==> config.mk <==
export PLATFORM = asap7
export DESIGN_NAME = uart_mmio
export DESIGN_NICKNAME = d
export VERILOG_FILES = /design/src/rtl/uart_mmio.sv
export SDC_FILE = /design/constraint.sdc
export NUM_CORES = 1
export LEC_CHECK = 0
export BUFFER_PORTS_ARGS = -buffer_cell BUFx2_ASAP7_75t_R
export CAP_MARGIN = 20
export CORE_UTILIZATION = 45
export CORNER = BC
export CTS_CLUSTER_SIZE = 16
export DETAILED_ROUTE_END_ITERATION = 6
export HOLD_SLACK_MARGIN = 6.0
export PLACE_DENSITY = 0.69
export SETUP_SLACK_MARGIN = 15.0
export SYNTH_ARGS = -nofsm -noshare
export SYNTH_HDL_FRONTEND = slang
export SYNTH_SLANG_ARGS = --single-unit
==> constraint.sdc <==
# times in ps, capacitances in fF
create_clock -name clk -period 350 [get_ports clk]
set_input_delay 52.5 -clock clk [delete_from_list [all_inputs] [get_ports clk]]
set_output_delay 52.5 -clock clk [all_outputs]
set_load 3 [all_outputs]
==> src/rtl/uart_mmio.sv <==
// Memory-mapped 8N1 UART transmitter with a 4-entry TX FIFO.
// Register window: TXDATA at offset 0, STATUS at offset 4.
module uart_mmio #(
    parameter logic [31:0] BASE_ADDR    = 32'h0000_1000,
    parameter int unsigned CLKS_PER_BIT = 234
) (
    input  logic        clk,
    input  logic        i_resetn,
    input  logic [31:0] i_mem_addr,
    input  logic [31:0] i_mem_data,
    input  logic        i_mem_rw,
    output logic [31:0] o_mem_data,
    output logic        o_sel,
    output logic        o_tx
);
    typedef enum logic [1:0] {StIdle, StStart, StData, StStop} state_e;

    localparam logic [15:0] BaudLast = 16'(CLKS_PER_BIT - 1);

    state_e      state_q, state_d;
    logic [15:0] baud_q, baud_d;
    logic [2:0]  bit_q, bit_d;
    logic [7:0]  shift_q, shift_d;
    logic        tx_q, tx_d;
    logic [7:0]  fifo_mem [4];
    logic [1:0]  rd_ptr_q, wr_ptr_q;
    logic [2:0]  count_q, count_d;
    logic        ovf_q, ovf_d;
    logic        rw_prev_q;
    logic [31:0] rdata_q, rdata_d;

    logic wr_fire, tx_wr, st_wr, pop, push;
    logic fifo_full, fifo_empty, busy, bit_end;
    logic unused_bits;

    assign unused_bits = ^{i_mem_data[31:8], i_mem_addr[1:0]};

    assign o_sel      = (i_mem_addr[31:4] == BASE_ADDR[31:4]);
    // Only the rising edge of rw counts, so a multi-cycle store pushes once.
    assign wr_fire    = o_sel && i_mem_rw && !rw_prev_q;
    assign tx_wr      = wr_fire && (i_mem_addr[3:2] == 2'd0);
    assign st_wr      = wr_fire && (i_mem_addr[3:2] == 2'd1);
    assign fifo_full  = (count_q == 3'd4);
    assign fifo_empty = (count_q == 3'd0);
    assign busy       = (state_q != StIdle);
    assign bit_end    = (baud_q == BaudLast);
    assign pop        = !fifo_empty && ((state_q == StIdle) || (state_q == StStop && bit_end));
    assign push       = tx_wr && (!fifo_full || pop);

    always_comb begin
        count_d = count_q + {2'b00, push} - {2'b00, pop};
        ovf_d   = ovf_q;
        if (st_wr) begin
            ovf_d = 1'b0;
        end else if (tx_wr && fifo_full && !pop) begin
            ovf_d = 1'b1;
        end
    end

    always_comb begin
        rdata_d = 32'd0;
        if (o_sel) begin
            unique case (i_mem_addr[3:2])
                2'd0:    rdata_d = {30'd0, fifo_full, busy};
                2'd1:    rdata_d = {28'd0, ovf_q, fifo_empty, fifo_full, busy};
                default: rdata_d = 32'd0;
            endcase
        end
    end

    always_comb begin
        state_d = state_q;
        baud_d  = baud_q;
        bit_d   = bit_q;
        shift_d = shift_q;
        tx_d    = tx_q;
        if (state_q != StIdle) begin
            baud_d = bit_end ? 16'd0 : baud_q + 16'd1;
        end
        unique case (state_q)
            StIdle: begin
                if (pop) begin
                    state_d = StStart;
                    shift_d = fifo_mem[rd_ptr_q];
                    baud_d  = 16'd0;
                    tx_d    = 1'b0;
                end
            end
            StStart: begin
                if (bit_end) begin
                    state_d = StData;
                    bit_d   = 3'd0;
                    tx_d    = shift_q[0];
                end
            end
            StData: begin
                if (bit_end) begin
                    if (bit_q == 3'd7) begin
                        state_d = StStop;
                        tx_d    = 1'b1;
                    end else begin
                        bit_d   = bit_q + 3'd1;
                        shift_d = shift_q >> 1;
                        tx_d    = shift_q[1];
                    end
                end
            end
            StStop: begin
                if (bit_end) begin
                    if (pop) begin
                        state_d = StStart;
                        shift_d = fifo_mem[rd_ptr_q];
                        tx_d    = 1'b0;
                    end else begin
                        state_d = StIdle;
                    end
                end
            end
        endcase
    end

    always_ff @(posedge clk or negedge i_resetn) begin
        if (!i_resetn) begin
            state_q   <= StIdle;
            baud_q    <= 16'd0;
            bit_q     <= 3'd0;
            shift_q   <= 8'd0;
            tx_q      <= 1'b1;
            rd_ptr_q  <= 2'd0;
            wr_ptr_q  <= 2'd0;
            count_q   <= 3'd0;
            ovf_q     <= 1'b0;
            rw_prev_q <= 1'b0;
            rdata_q   <= 32'd0;
        end else begin
            state_q   <= state_d;
            baud_q    <= baud_d;
            bit_q     <= bit_d;
            shift_q   <= shift_d;
            tx_q      <= tx_d;
            rd_ptr_q  <= pop ? rd_ptr_q + 2'd1 : rd_ptr_q;
            wr_ptr_q  <= push ? wr_ptr_q + 2'd1 : wr_ptr_q;
            count_q   <= count_d;
            ovf_q     <= ovf_d;
            rw_prev_q <= i_mem_rw;
            rdata_q   <= rdata_d;
        end
    end

    // Storage needs no reset: entries are only visible through count.
    always_ff @(posedge clk) begin
        if (push) begin
            fifo_mem[wr_ptr_q] <= i_mem_data[7:0];
        end
    end

    assign o_tx       = tx_q;
    assign o_mem_data = rdata_q;

endmodule

Word level (Yosys, flattened, before mapping)
Memory sizes are Yosys's and may differ from the RTL's.
Index checks and enable logic that the tools add are counted.
{"block": "word_totals", "elab_cells": 90, "n_memories": 1, "ramBits": 32, "input_bits": 67, "output_inout_bits": 34, "regBits": 71}
{"memory": "fifo_mem", "words": 4, "width": 8, "read_ports": 1, "rd_clocked_by_memory_dff": 0, "write_ports": 1, "line": "25", "text": "logic [7:0] fifo_mem [4];"}
{"block": "op_classes", "reduce_logical": 26, "n_eq_ne": 14, "mux": 32, "add_sub_neg": 6}
{"cell": "$mux 16", "n": 4}
{"cell": "$mux 8", "n": 4}
{"cell": "$eq 28x9->1 const B", "n": 1}
{"cell": "$pmux 8 s3", "n": 1}
{"cell": "$add 16x1->16 const B", "n": 1}
{"cell": "$eq 16x8->1 const B", "n": 1}
{"cell": "$ne 2x2->1 const B", "n": 6}
{"cell": "$mux 1", "n": 10}
{"cell": "$mux 2", "n": 5}
{"cell": "$logic_and 1x1->1", "n": 9}
{"cell": "$mux 3", "n": 3}
{"cell": "$pmux 2 s4", "n": 1}
{"cell": "$pmux 4 s2", "n": 1}
{"cell": "$reduce_and 4->1", "n": 2}
{"cell": "$eq 3x3->1 const B", "n": 2}
{"cell": "$pmux 3 s2", "n": 1}
{"cell": "$reduce_bool 2->1", "n": 3}
{"cell": "$reduce_and 5->1", "n": 1}
{"cell": "$add 2x1->2 const B", "n": 2}
{"cell": "$eq 2x1->1 const B", "n": 2}
{"cell": "$eq 2x2->1 const B", "n": 2}
{"cell": "$logic_not 1->1", "n": 4}
{"cell": "$logic_not 2->1", "n": 2}
{"cell": "$mux 4", "n": 1}
{"cell": "other kinds (8)", "n": 9}

Logic depth before layout (Yosys ltp)
Gate-level depths: netlist of run 1.
{"block": "logic_depth", "ltp_word": 8, "ltp_mapped": 10, "depth_no_buf": 8}

Worst setup path before layout of run 1
No wires, ideal clock.
{"block": "synth_timing", "kind": "input to register", "startpoint": "in i_mem_addr[20]", "endpoint": "reg count_q[2]", "n_path_buf": 2, "t_arrival_ps": 273.9, "path_slack_ps": 61.4, "setup_time_ps": 14.7, "stages": 10, "required_time_ps": 335.3, "cell_sequence": "OR4x1 > OR4x1 > OR5x1 > BUFx3 > OA211x2 > BUFx6f > AO21x2 > NAND2x1 > FAx1 > XNOR2x2"}
{"block": "synth_via", "elab_chain_len": 7}
{"item": "start, declared", "line": "9", "text": "input logic [31:0] i_mem_addr,"}
{"item": "$eq 28x9->1", "line": "38", "text": "assign o_sel = (i_mem_addr[31:4] == BASE_ADDR[31:4]);"}
{"item": "$logic_and 1x1->1 (2 in a row)", "line": "40", "text": "assign wr_fire = o_sel && i_mem_rw && !rw_prev_q;"}
{"item": "$logic_and 1x1->1", "line": "41", "text": "assign tx_wr = wr_fire && (i_mem_addr[3:2] == 2'd0);"}
{"item": "$logic_and 1x1->1", "line": "48", "text": "assign push = tx_wr && (!fifo_full || pop);"}
{"item": "$add 3x1->3", "line": "51", "text": "count_d = count_q + {2'b00, push} - {2'b00, pop};"}
{"item": "$sub 3x1->3", "line": "51"}
{"item": "via count_d[2]", "line": "27", "text": "logic [2:0] count_q, count_d;"}
{"item": "end signal, assigned", "line": "143", "text": "count_q <= count_d;"}
{"item": "end, declared", "line": "27"}
The timed path passes the listed nets, and every way through them passes these cells.
A chain may end at the register's enable or synchronous reset.

Worst setup path after layout of run 1
{"block": "layout_timing", "startpoint": "reg baud_q[4]", "endpoint": "reg count_q[2]"}
{"block": "layout_via", "elab_chain_len": 8}
{"item": "start, declared", "line": "21", "text": "logic [15:0] baud_q, baud_d;"}
{"item": "start signal, assigned", "line": "137", "text": "baud_q <= baud_d;"}
{"item": "$eq 16x8->1 *", "line": "46", "text": "assign bit_end = (baud_q == BaudLast);"}
{"item": "$logic_and 1x1->1 *", "line": "47", "text": "assign pop = !fifo_empty && ((state_q == StIdle) || (state_q == StStop && bit_end));"}
{"item": "$logic_or 1x1->1 *", "line": "47"}
{"item": "$logic_and 1x1->1 *", "line": "47"}
{"item": "$logic_or 1x1->1", "line": "48"}
{"item": "$logic_and 1x1->1", "line": "48"}
{"item": "$add 3x1->3", "line": "51"}
{"item": "$sub 3x1->3 *", "line": "51"}
{"item": "via count_d[2]", "line": "27"}
Mark *: on every way through the listed nets, which the timed path passes. The rest lies on a longest branch.

==> flow_summary_export.csv, run 1 <==
group,metric,value,unit
sta,rsz0062_at_grt,"no",
cts,cts_tree,"built",
synth,synth-seq-cells,75,
sta,timing.slew.headroom,51.83,%
sta,fmax,3652,MHz
placed_design,gp_congestion,0.4990,
synth,synth_area_leader_cell,"DFFASRHQNx1",
sta,fin_crit_sh,78.23,%
cts,insertion_delay,47,ps
critical_path,crit_path_max_fanout,8,
floorplan,initial_core_util,45.57,%
pwr,power_density,7286,mW/mm²
route,ant_nets,0,
synth,ys.flop_type,"DFFASRHQNx1",
floorplan,chipHeight,13.44,µm
floorplan,fp.coreArea,129.2,µm²
sta,final.setup_skew,3.367,ps
global_route,track_usage,7.159,%
route,route.m3.wl,465,µm
sta,setup_viol,0,
sta,finalWorstSetupSlack,76.19,ps
sta,worst_pin_slew,154.2,ps
cts,cts.repair.resized,0,
sta,finalMaxSlewViolations,0,
sta,min_period,273.8,ps
cts,cts-root-buf,"BUFx4",
placed_design,post-place-ws,60.90,ps
sta,hold_viol,0,
synth,netlist_instances,435,
outcome,status,"finished clean",
floorplan,dieArea,180.6,µm²
hold_path,hold_path.class,"primary input to register",
route,drc,0,
cts,clockBufferDepth,2,
global_route,grt_max_degree,44,
critical_path,cp.arrival,307,ps
global_route,grt_pass1_vias,3838,
finish,areaGrowthSynthToFinish,11.94,%
global_route,grt_pass1_wl,1683,µm
cts,cts-buffers-inserted,9,
route,routed_via_density,6.471,
global_route,overflow,0,
floorplan,io_pins,101,
sta,finalSetupTns,0,ps
route,wl,990,µm
critical_path,timing_worst_setup_path_type,"register to register",
cts,clock-sinks,75,
route,initialDrtViolationCount,85,
critical_path,cp.required,383,ps
finish,layout-drive-gt1-share,32.50,%
route,vias,3928,
route,wl_per_cell,1.631,µm
route,wl_m2,403,µm
critical_path,end_kind,"register",
placed_design,io_buffer_count,46,
cts,cts-htree-levels,3,
cts,clk_pin_slew,17,ps
synth,yosysMostFrequentCell,"NAND2x1",
pwr,ir_drop,2404,µV
pwr,p_leak,38.77,nW
route,wl_m4,63,µm
synth,avgSynthCellArea,0.1353,µm²
synth,synthArstFlopShare,57.33,%
finish,layout.nets,586,
synth,ys_warn_count,1,
synth,ys_types,35,
synth,netlist_top_cells_count,"55 x NAND2x1, 43 x DFFASRHQNx1, 42 x OA21x2, 41 x BUFx2, 40 x AO21x1",
placed_design,hpwl,721.3,µm
synth,yosysTopAreaCellShare,27.69,%
floorplan,fp.dieW,13.44,µm
floorplan,rows,42,
synth,synthesis.area,58.87,µm²
critical_path,crit_path_start_kind,"register",
synth,synthTopCellsByArea,"DFFASRHQNx1 28%, DFFHQNx1 16%, NAND2x1 8.2%",
synth,yosysSeqAreaShare,43.54,%
route,drtPass1Iterations,3,
finish,antennaDiodeCount,0,
run,cap_violations,0,
[final timing paths]
kind / startpoint / endpoint / slack [ps] / cells past startpoint
max reg2reg: baud_q[4] / count_q[2] / 76 / 8
max: baud_q[4] / count_q[2] / 76 / 8
min: i_mem_rw / rw_prev_q / 17 / 2
min reg2reg: ovf_q / o_mem_data[3] / 43 / 1
min in group asynchronous: i_resetn / shift_q[6] / 30 / 1
max in group asynchronous: i_resetn / o_tx / 263 / 1
[cell type report]
class / count / area (µm²)
sequential: 75 / 25.63
clock inverter: 5 / 0.3645
fill: 675 / 63.31
timing repair buffer: 51 / 3.776
multi-input combinational: 286 / 28.42
inverter: 24 / 1.050
clock buffer: 11 / 1.108
tap: 84 / 2.449
tie: 71 / 3.106
[what timing repair did]
action                    4_1_cts  5_1_grt
hold endpoints to repair        1        0
hold buffers                    1        0
setup buffers                   0        0
[critical path: stages, from the launching register on]
cell	delay, ps
DFFASRHQNx1	55
AND4x1	36
INVx1	11
OR5x1	55
AO21x1	26
AO21x2	22
NAND2x1	11
FAx1	17
XNOR2x2	23
[layer usage]
layer  up-vias  GRT usage, %  share of wire, %
M2        2124         15.77                41
M7           -             0                 0
M3         183         13.88                47
M6           0             0                 0
M1        1549             -                 -
M5           0         3.086               5.8
M4          72         2.463               6.4
[report_power, final]
group	switching, mW	leakage [nW]	internal (mW)
clock	0.116	1.06	0.0792
sequential	0.0000923	8.68	0.256
combinational	0.0200	29.0	0.00845
[state kept, by name, indices dropped and copies added, names as in the netlist]
signal	cells
fifo_mem	32
baud_q	16
shift_q	8
o_mem_data	4
bit_q	3
count_q	3
rd_ptr_q	2
state_q	2
wr_ptr_q	2
o_tx	1
ovf_q	1
rw_prev_q	1
[kinds of logic (layout without fill, tap and decap cells)]
group,Yosys count,in the layout,share of synthesized area (%)
and+or+nand+nor,163,163,25.21
AOI/OAI and AO/OA,114,114,20.51
DFF,75,75,43.54
buffers and inverters,72,91,8.049
xor gates and xnor gates,8,8,2.204
other,2,71,0.1486
adders and majority gates,1,1,0.3467
[cell usage in the layout (no fill, tap or decap), types with 14 or more instances in the layout]
cell         instances
OR2x2               14
AND3x1              16
DFFHQNx1            32
AND2x2              26
DFFASRHQNx1         43
AO21x1              40
INVx1               24
TIEHIx1             43
BUFx2               48
OA21x2              42
NAND2x1             55
TIELOx1             28
[metrics by stage]
| step | power [mW] | hold WS, ps | utilization (%) | instance area (µm²) | instances |
|---|---|---|---|---|---|
| 2_1_floorplan | 0.2848 | 26.71 | - | 61.89 | 504 |
| 3_3_place_gp | 0.2934 | 41.24 | 49.81 | 64.36 | 590 |
| 3_5_place_dp | 0.2936 | 42.62 | 49.81 | 64.36 | 590 |
| 4_1_cts | 0.4828 | 15.04 | 51.00 | 65.90 | 607 |
| 5_1_grt | 0.4932 | 13.71 | 51.00 | 65.90 | 607 |
| 6_report | 0.4802 | 16.67 | 51.00 | 65.90 | 607 |
No activity file was read; power rests on OpenSTA's default activity.
==> inputs of run 2 (changes only) <==
--- a/config.mk
+++ b/config.mk
@@ -12,7 +12,7 @@
 export CTS_CLUSTER_SIZE = 16
 export DETAILED_ROUTE_END_ITERATION = 6
 export HOLD_SLACK_MARGIN = 6.0
-export PLACE_DENSITY = 0.69
+export PLACE_DENSITY = 0.72
 export SETUP_SLACK_MARGIN = 15.0
 export SYNTH_ARGS = -nofsm -noshare
 export SYNTH_HDL_FRONTEND = slang
==> constraint.sdc (replaced) <==
# times in ps, capacitances in fF
create_clock -name clk -period 250 [get_ports clk]
set_input_delay 37.5 -clock clk [delete_from_list [all_inputs] [get_ports clk]]
set_output_delay 37.5 -clock clk [all_outputs]
set_load 3 [all_outputs]
==> run 2 against run 1 <==
  * Core utilization increased by 4.1 points
  * Register-to-register slack got worse by 71 ps
  * Cell area increased by 8.1%
  * Via count increased by 8.6%
  * Sequential share of layout area decreased by 2.9 points
  * Non-clock buffer count increased by 44
  * Critical path depth unchanged
  * Wire length increased by 13%
  * Die area unchanged
  * Clock skew decreased by 0.083 ps
  * Global-route usage increased by 0.23 points
  * Worst hold slack got worse by 5.2 ps
  * Critical path type unchanged
  * Largest cell class unchanged
==> flow_summary_export.csv, run 2 (synthesis results as in run 1) <==
group,metric,value,unit
pwr,p_leak,45.29,nW
sta,fmax,4090,MHz
hold_path,holdPathStages,3,
finish,antennaDiodeCount,0,
route,routed_via_density,6.510,
pwr,ir_drop,5198,µV
finish,areaGrowthSynthToFinish,20.95,%
route,ant_nets,0,
critical_path,reg2regPathDepth,8,
finish,layout_commonest_cell,"BUFx2",
outcome,status,"finished clean",
placed_design,io_buffer_count,46,
sta,finalMaxSlewViolations,0,
finish,top_regs,"fifo_mem (32), baud_q (16), shift_q (8)",
critical_path,cp.required,284,ps
pwr,power_density,10300,mW/mm²
finish,layout.nets,634,
sta,hold-worst-slack,11.42,ps
global_route,grt_max_degree,44,
hold_path,min_from,"i_mem_addr[2]",
floorplan,io_pins,101,
route,initialDrtViolationCount,83,
critical_path,reg2reg_to,"count_q[2]",
cts,cts-root-buf,"BUFx4",
floorplan,fp.coreArea,129.2,µm²
global_route,grt_pass1_wl,1753,µm
sta,setup_viol,0,
floorplan,fp.dieW,13.44,µm
route,drc,0,
floorplan,initial_core_util,45.57,%
global_route,overflow,0,
run,cap_violations,0,
cts,cts-htree-levels,3,
finish,top_register,"fifo_mem",
sta,min_period,244.5,ps
hold_path,hold-path-endpoint,"o_mem_data[2]",
finish,final_cell_mix,"58 x BUFx2, 54 x NAND2x1, 43 x DFFASRHQNx1, 43 x TIEHIx1, 42 x OA21x2",
floorplan,dieArea,180.6,µm²
floorplan,chipHeight,13.44,µm
cts,cts_tree,"built",
route,vias,4264,
finish,layout-drive-gt1-share,38.53,%
critical_path,timing_worst_setup_path_type,"register to register",
route,wl_per_cell,1.708,µm
sta,timing.slew.headroom,53.84,%
critical_path,end_kind,"register",
sta,worst_pin_slew,147.7,ps
critical_path,cp.arrival,279,ps
cts,cts-buffers-inserted,9,
placed_design,placed_cell_area,67.10,µm²
route,drtPass1Iterations,3,
cts,insertion_delay,48,ps
global_route,track_usage,7.386,%
sta,final.setup_skew,3.284,ps
critical_path,r2r_slack,5,ps
placed_design,hpwl,769.6,µm
cts,clk_pin_slew,19,ps
cts,clockBufferDepth,2,
critical_path,regToRegStartpoint,"baud_q[9]",
floorplan,rows,42,
critical_path,crit_path_start_kind,"register",
global_route,grt_pass1_vias,4044,
placed_design,gp_congestion,0.5385,
cts,clock-sinks,75,
finish,fin_area,71.21,µm²
sta,rsz0062_at_grt,"yes",
critical_path,crit_path_max_fanout,4,
finish,largest_reg_flops,32,
route,wl,1119,µm
sta,fin_crit_sh,97.81,%
hold_path,hold_path.class,"primary input to register",
sta,hold_viol,0,
run 2: timing repair:
action / CTS / global route
pin swaps: 7 / 6
resized for setup: 0 / 3
hold endpoints to repair: 31 / 0
cloned: 0 / 4
hold buffers: 11 / 0
endpoints found under the setup margin: 34 / 38
setup buffers: 0 / 4
run 2: through the flow:
step	setup slack [ps]	instances	TNS (ps)	utilization (%)	total power, mW
detailed placement	-12.60	620	-15.09	51.93	0.4110
finish	5.475	655	0	55.11	0.7331
CTS	3.495	647	0	53.98	0.7368
floorplan	-20.57	504	-32.50	-	0.3988
global placement	-9.344	620	-9.344	51.93	0.4107
global route	0.1087	655	0	55.11	0.7527
run 2: report_power, final:
group / switching [mW] / total (mW) / leakage (nW) / internal (mW)
logic: 0.0291 / 0.0436 / 35.1 / 0.0144
registers: 0.000131 / 0.359 / 8.68 / 0.359
clock network: 0.174 / 0.331 / 1.49 / 0.157
run 2: routing by layer:
metal	routed length, µm	track usage [%]	vias to the layer above
M3	562	14.48	211
M5	63	3.016	0
M1	-	-	1656
M2	417	16.10	2318
M4	75	2.663	79
M6	0	0	0
M7	0	0	-
run 2: worst max-delay path by stage:
stage	from	cells past startpoint	end	slack, ps
after floorplan	i_mem_addr[29]	10	count_q[2]	-21
after global placement	i_mem_addr[9]	10	count_q[2]	-9
after detailed placement	i_mem_addr[9]	10	count_q[2]	-13
after CTS	baud_q[9]	8	count_q[2]	3
after global routing	baud_q[9]	8	count_q[2]	0.1
final	baud_q[9]	8	count_q[2]	5
run 2: cell type report:
type | count | area, µm²
fill | 656 | 58.00
multi-input combinational | 290 | 29.47
sequential | 75 | 25.63
timing repair buffer | 95 | 7.655
tie | 71 | 3.106
tap | 84 | 2.449
clock buffer | 11 | 1.429
inverter | 24 | 1.050
clock inverter | 5 | 0.4228
run 2: worst max-delay path, cell delays in order (launching register included):
cell and delay, ps:
DFFASRHQNx1 52, NAND2x1 8, OR5x1 32, OR5x1 43, AO21x1 23, AO21x2 22
NAND2x2 9, FAx1 16, XNOR2x2 23
==> inputs of run 3 (changes only) <==
--- a/config.mk
+++ b/config.mk
@@ -5,14 +5,14 @@
 export SDC_FILE = /design/constraint.sdc
 export NUM_CORES = 1
 export LEC_CHECK = 0
+export ABC_AREA = 0
 export BUFFER_PORTS_ARGS = -buffer_cell BUFx2_ASAP7_75t_R
 export CAP_MARGIN = 20
-export CORE_UTILIZATION = 45
+export CORE_UTILIZATION = 39
 export CORNER = BC
 export CTS_CLUSTER_SIZE = 16
 export DETAILED_ROUTE_END_ITERATION = 6
 export HOLD_SLACK_MARGIN = 6.0
-export PLACE_DENSITY = 0.72
 export SETUP_SLACK_MARGIN = 15.0
 export SYNTH_ARGS = -nofsm -noshare
 export SYNTH_HDL_FRONTEND = slang
==> constraint.sdc (replaced) <==
# times in ps, capacitances in fF
create_clock -name clk -period 310 [get_ports clk]
set_input_delay 46.5 -clock clk [delete_from_list [all_inputs] [get_ports clk]]
set_output_delay 46.5 -clock clk [all_outputs]
set_load 3 [all_outputs]
==> run 3 against run 2 <==
  * Flip-flop and latch count is the same
  * Register-to-register slack gained 31 ps
  * Sequential power shrank 19%
  * Critical path depth is the same
  * Clock power shrank 7.6%
  * Wire length shrank 8.0%
  * Sequential share of layout area grew 2.1 points
  * Critical path type unchanged
  * Highest routed layer unchanged
==> flow_summary_export.csv, run 3 (synthesis results as in run 1) <==
group,metric,value,unit
route,wl_m2,426,µm
floorplan,io_pins,101,
route,wl_per_cell,1.665,µm
sta,setup_viol,0,
placed_design,post-place-ws,15.68,ps
finish,top_regs,"fifo_mem (32), baud_q (16), shift_q (8)",
route,vias,3979,
route,wl_m4,63,µm
placed_design,hpwl,753.4,µm
critical_path,crit_path_start_kind,"register",
pwr,finalPower,0.6280,mW
run,cap_violations,0,
finish,layout.nets,591,
sta,finalSetupTns,0,ps
route,drc,0,
global_route,grt_pass1_vias,3789,
finish,fin_area,67.21,µm²
sta,hold-worst-slack,9.383,ps
floorplan,rows,45,
finish,layout_commonest_cell,"NAND2x1",
floorplan,initial_core_util,39.53,%
finish,fillCellCount,807,
hold_path,hold_path.class,"primary input to register",
outcome,status,"finished clean",
pwr,ir_drop,2607,µV
floorplan,fp.dieW,14.29,µm
placed_design,placed_cell_area,64.79,µm²
global_route,grt_pass1_wl,1720,µm
route,ant_nets,0,
route,drtPass1Iterations,3,
route,route.m3.wl,473,µm
cts,clockBufferDepth,2,
pwr,p_leak,40.06,nW
cts,cts-root-buf,"BUFx4",
cts,cts-buffers-inserted,9,
floorplan,dieArea,204.1,µm²
finish,top_register,"fifo_mem",
route,routed_via_density,6.439,
sta,finalWorstSetupSlack,36.97,ps
sta,min_period,273.0,ps
critical_path,cpMaxStageDelayCell,"OR5x1",
global_route,grt_max_degree,30,
critical_path,max_stage_delay,56,ps
cts,cts.repair.resized,0,
placed_design,dp.cells,599,
finish,antennaDiodeCount,0,
critical_path,timing_worst_setup_path_type,"register to register",
cts,insertion_delay,48,ps
sta,fmax,3663,MHz
placed_design,io_buffer_count,46,
critical_path,crit_path_max_fanout,8,
cts,cts-htree-levels,3,
cts,clk_pin_slew,19,ps
sta,fin_crit_sh,88.08,%
finish,fin_util,45.13,%
critical_path,worstPathCellList,"AND4x1, INVx1, OR5x1, AO21x1, AO21x2, NAND2x1, FAx1, XNOR2x2",
finish,final_cell_mix,"55 x NAND2x1, 50 x BUFx2, 43 x DFFASRHQNx1, 43 x TIEHIx1, 42 x OA21x2",
sta,timing.slew.headroom,68.43,%
placed_design,gp_congestion,0.5111,
sta,rsz0062_at_grt,"no",
sta,finalMaxSlewViolations,0,
critical_path,cp.required,344,ps
critical_path,cp.arrival,307,ps
finish,largest_reg_flops,32,
sta,hold_viol,0,
critical_path,end_kind,"register",
floorplan,chipHeight,14.29,µm
finish,areaGrowthSynthToFinish,14.17,%
route,wl,1029,µm
cts,cts_tree,"built",
sta,worst_pin_slew,101.0,ps
global_route,track_usage,6.415,%
global_route,overflow,0,
critical_path,path_buf_inv,1,
critical_path,cpLargestDelayFamily,"simple AND/OR/NAND/NOR gates",
finish,stdcell_count,618,
route,highest_layer,"M5",
finish,layout-drive-gt1-share,33.14,%
sta,final.setup_skew,3.284,ps
cts,clock-sinks,75,
route,initialDrtViolationCount,81,
pwr,power_density,9344,mW/mm²
floorplan,fp.coreArea,148.9,µm²
-- run 3: cell count changes in the layout (fill, tap and decap cells not counted), moves of 2 or more --
cell and change:
BUFx2 -8, BUFx6f -3, BUFx3 -28, AO211x2 -4, INVx3 -2
-- run 3: final cells by class --
cell class | instances | area, µm² | share of cell area [%]
clock buffer | 12 | 1.866 | 2.777
clock inverter | 4 | 0.3353 | 0.4989
inverter | 24 | 1.050 | 1.562
multi-input combinational | 286 | 28.42 | 42.28
sequential | 75 | 25.63 | 38.13
tap | 90 | 2.624 | 3.905
tie | 71 | 3.106 | 4.620
timing repair buffer | 56 | 4.184 | 6.226
-- run 3: timing repair --
item	CTS	global route
endpoints found under the hold margin	14	1
hold buffers	2	1
setup buffers	0	0
-- run 3: path summary, 6_finish.rpt --
kind                       cells after the start            end  startpoint  slack [ps]
max                                            8     count_q[2]   baud_q[4]          37
min                                            2      rw_prev_q    i_mem_rw           9
max reg2reg                                    8     count_q[2]   baud_q[4]          37
min reg2reg                                    1  o_mem_data[3]       ovf_q          42
max in group asynchronous                      3    wr_ptr_q[1]    i_resetn         230
min in group asynchronous                      2     shift_q[7]    i_resetn          14
-- run 3: layer usage --
metal	global-route usage, %	vias up
M7	0	-
M2	14.66	2171
M1	-	1559
M6	0	0
M5	3.607	0
M4	1.663	70
M3	11.68	179
-- run 3: power breakdown --
part	switching, mW	leakage, nW	total, mW	internal [mW]
Sequential	0.000104	8.68	0.289	0.289
Combinational	0.0230	29.5	0.0333	0.0103
Clock	0.139	1.89	0.306	0.167
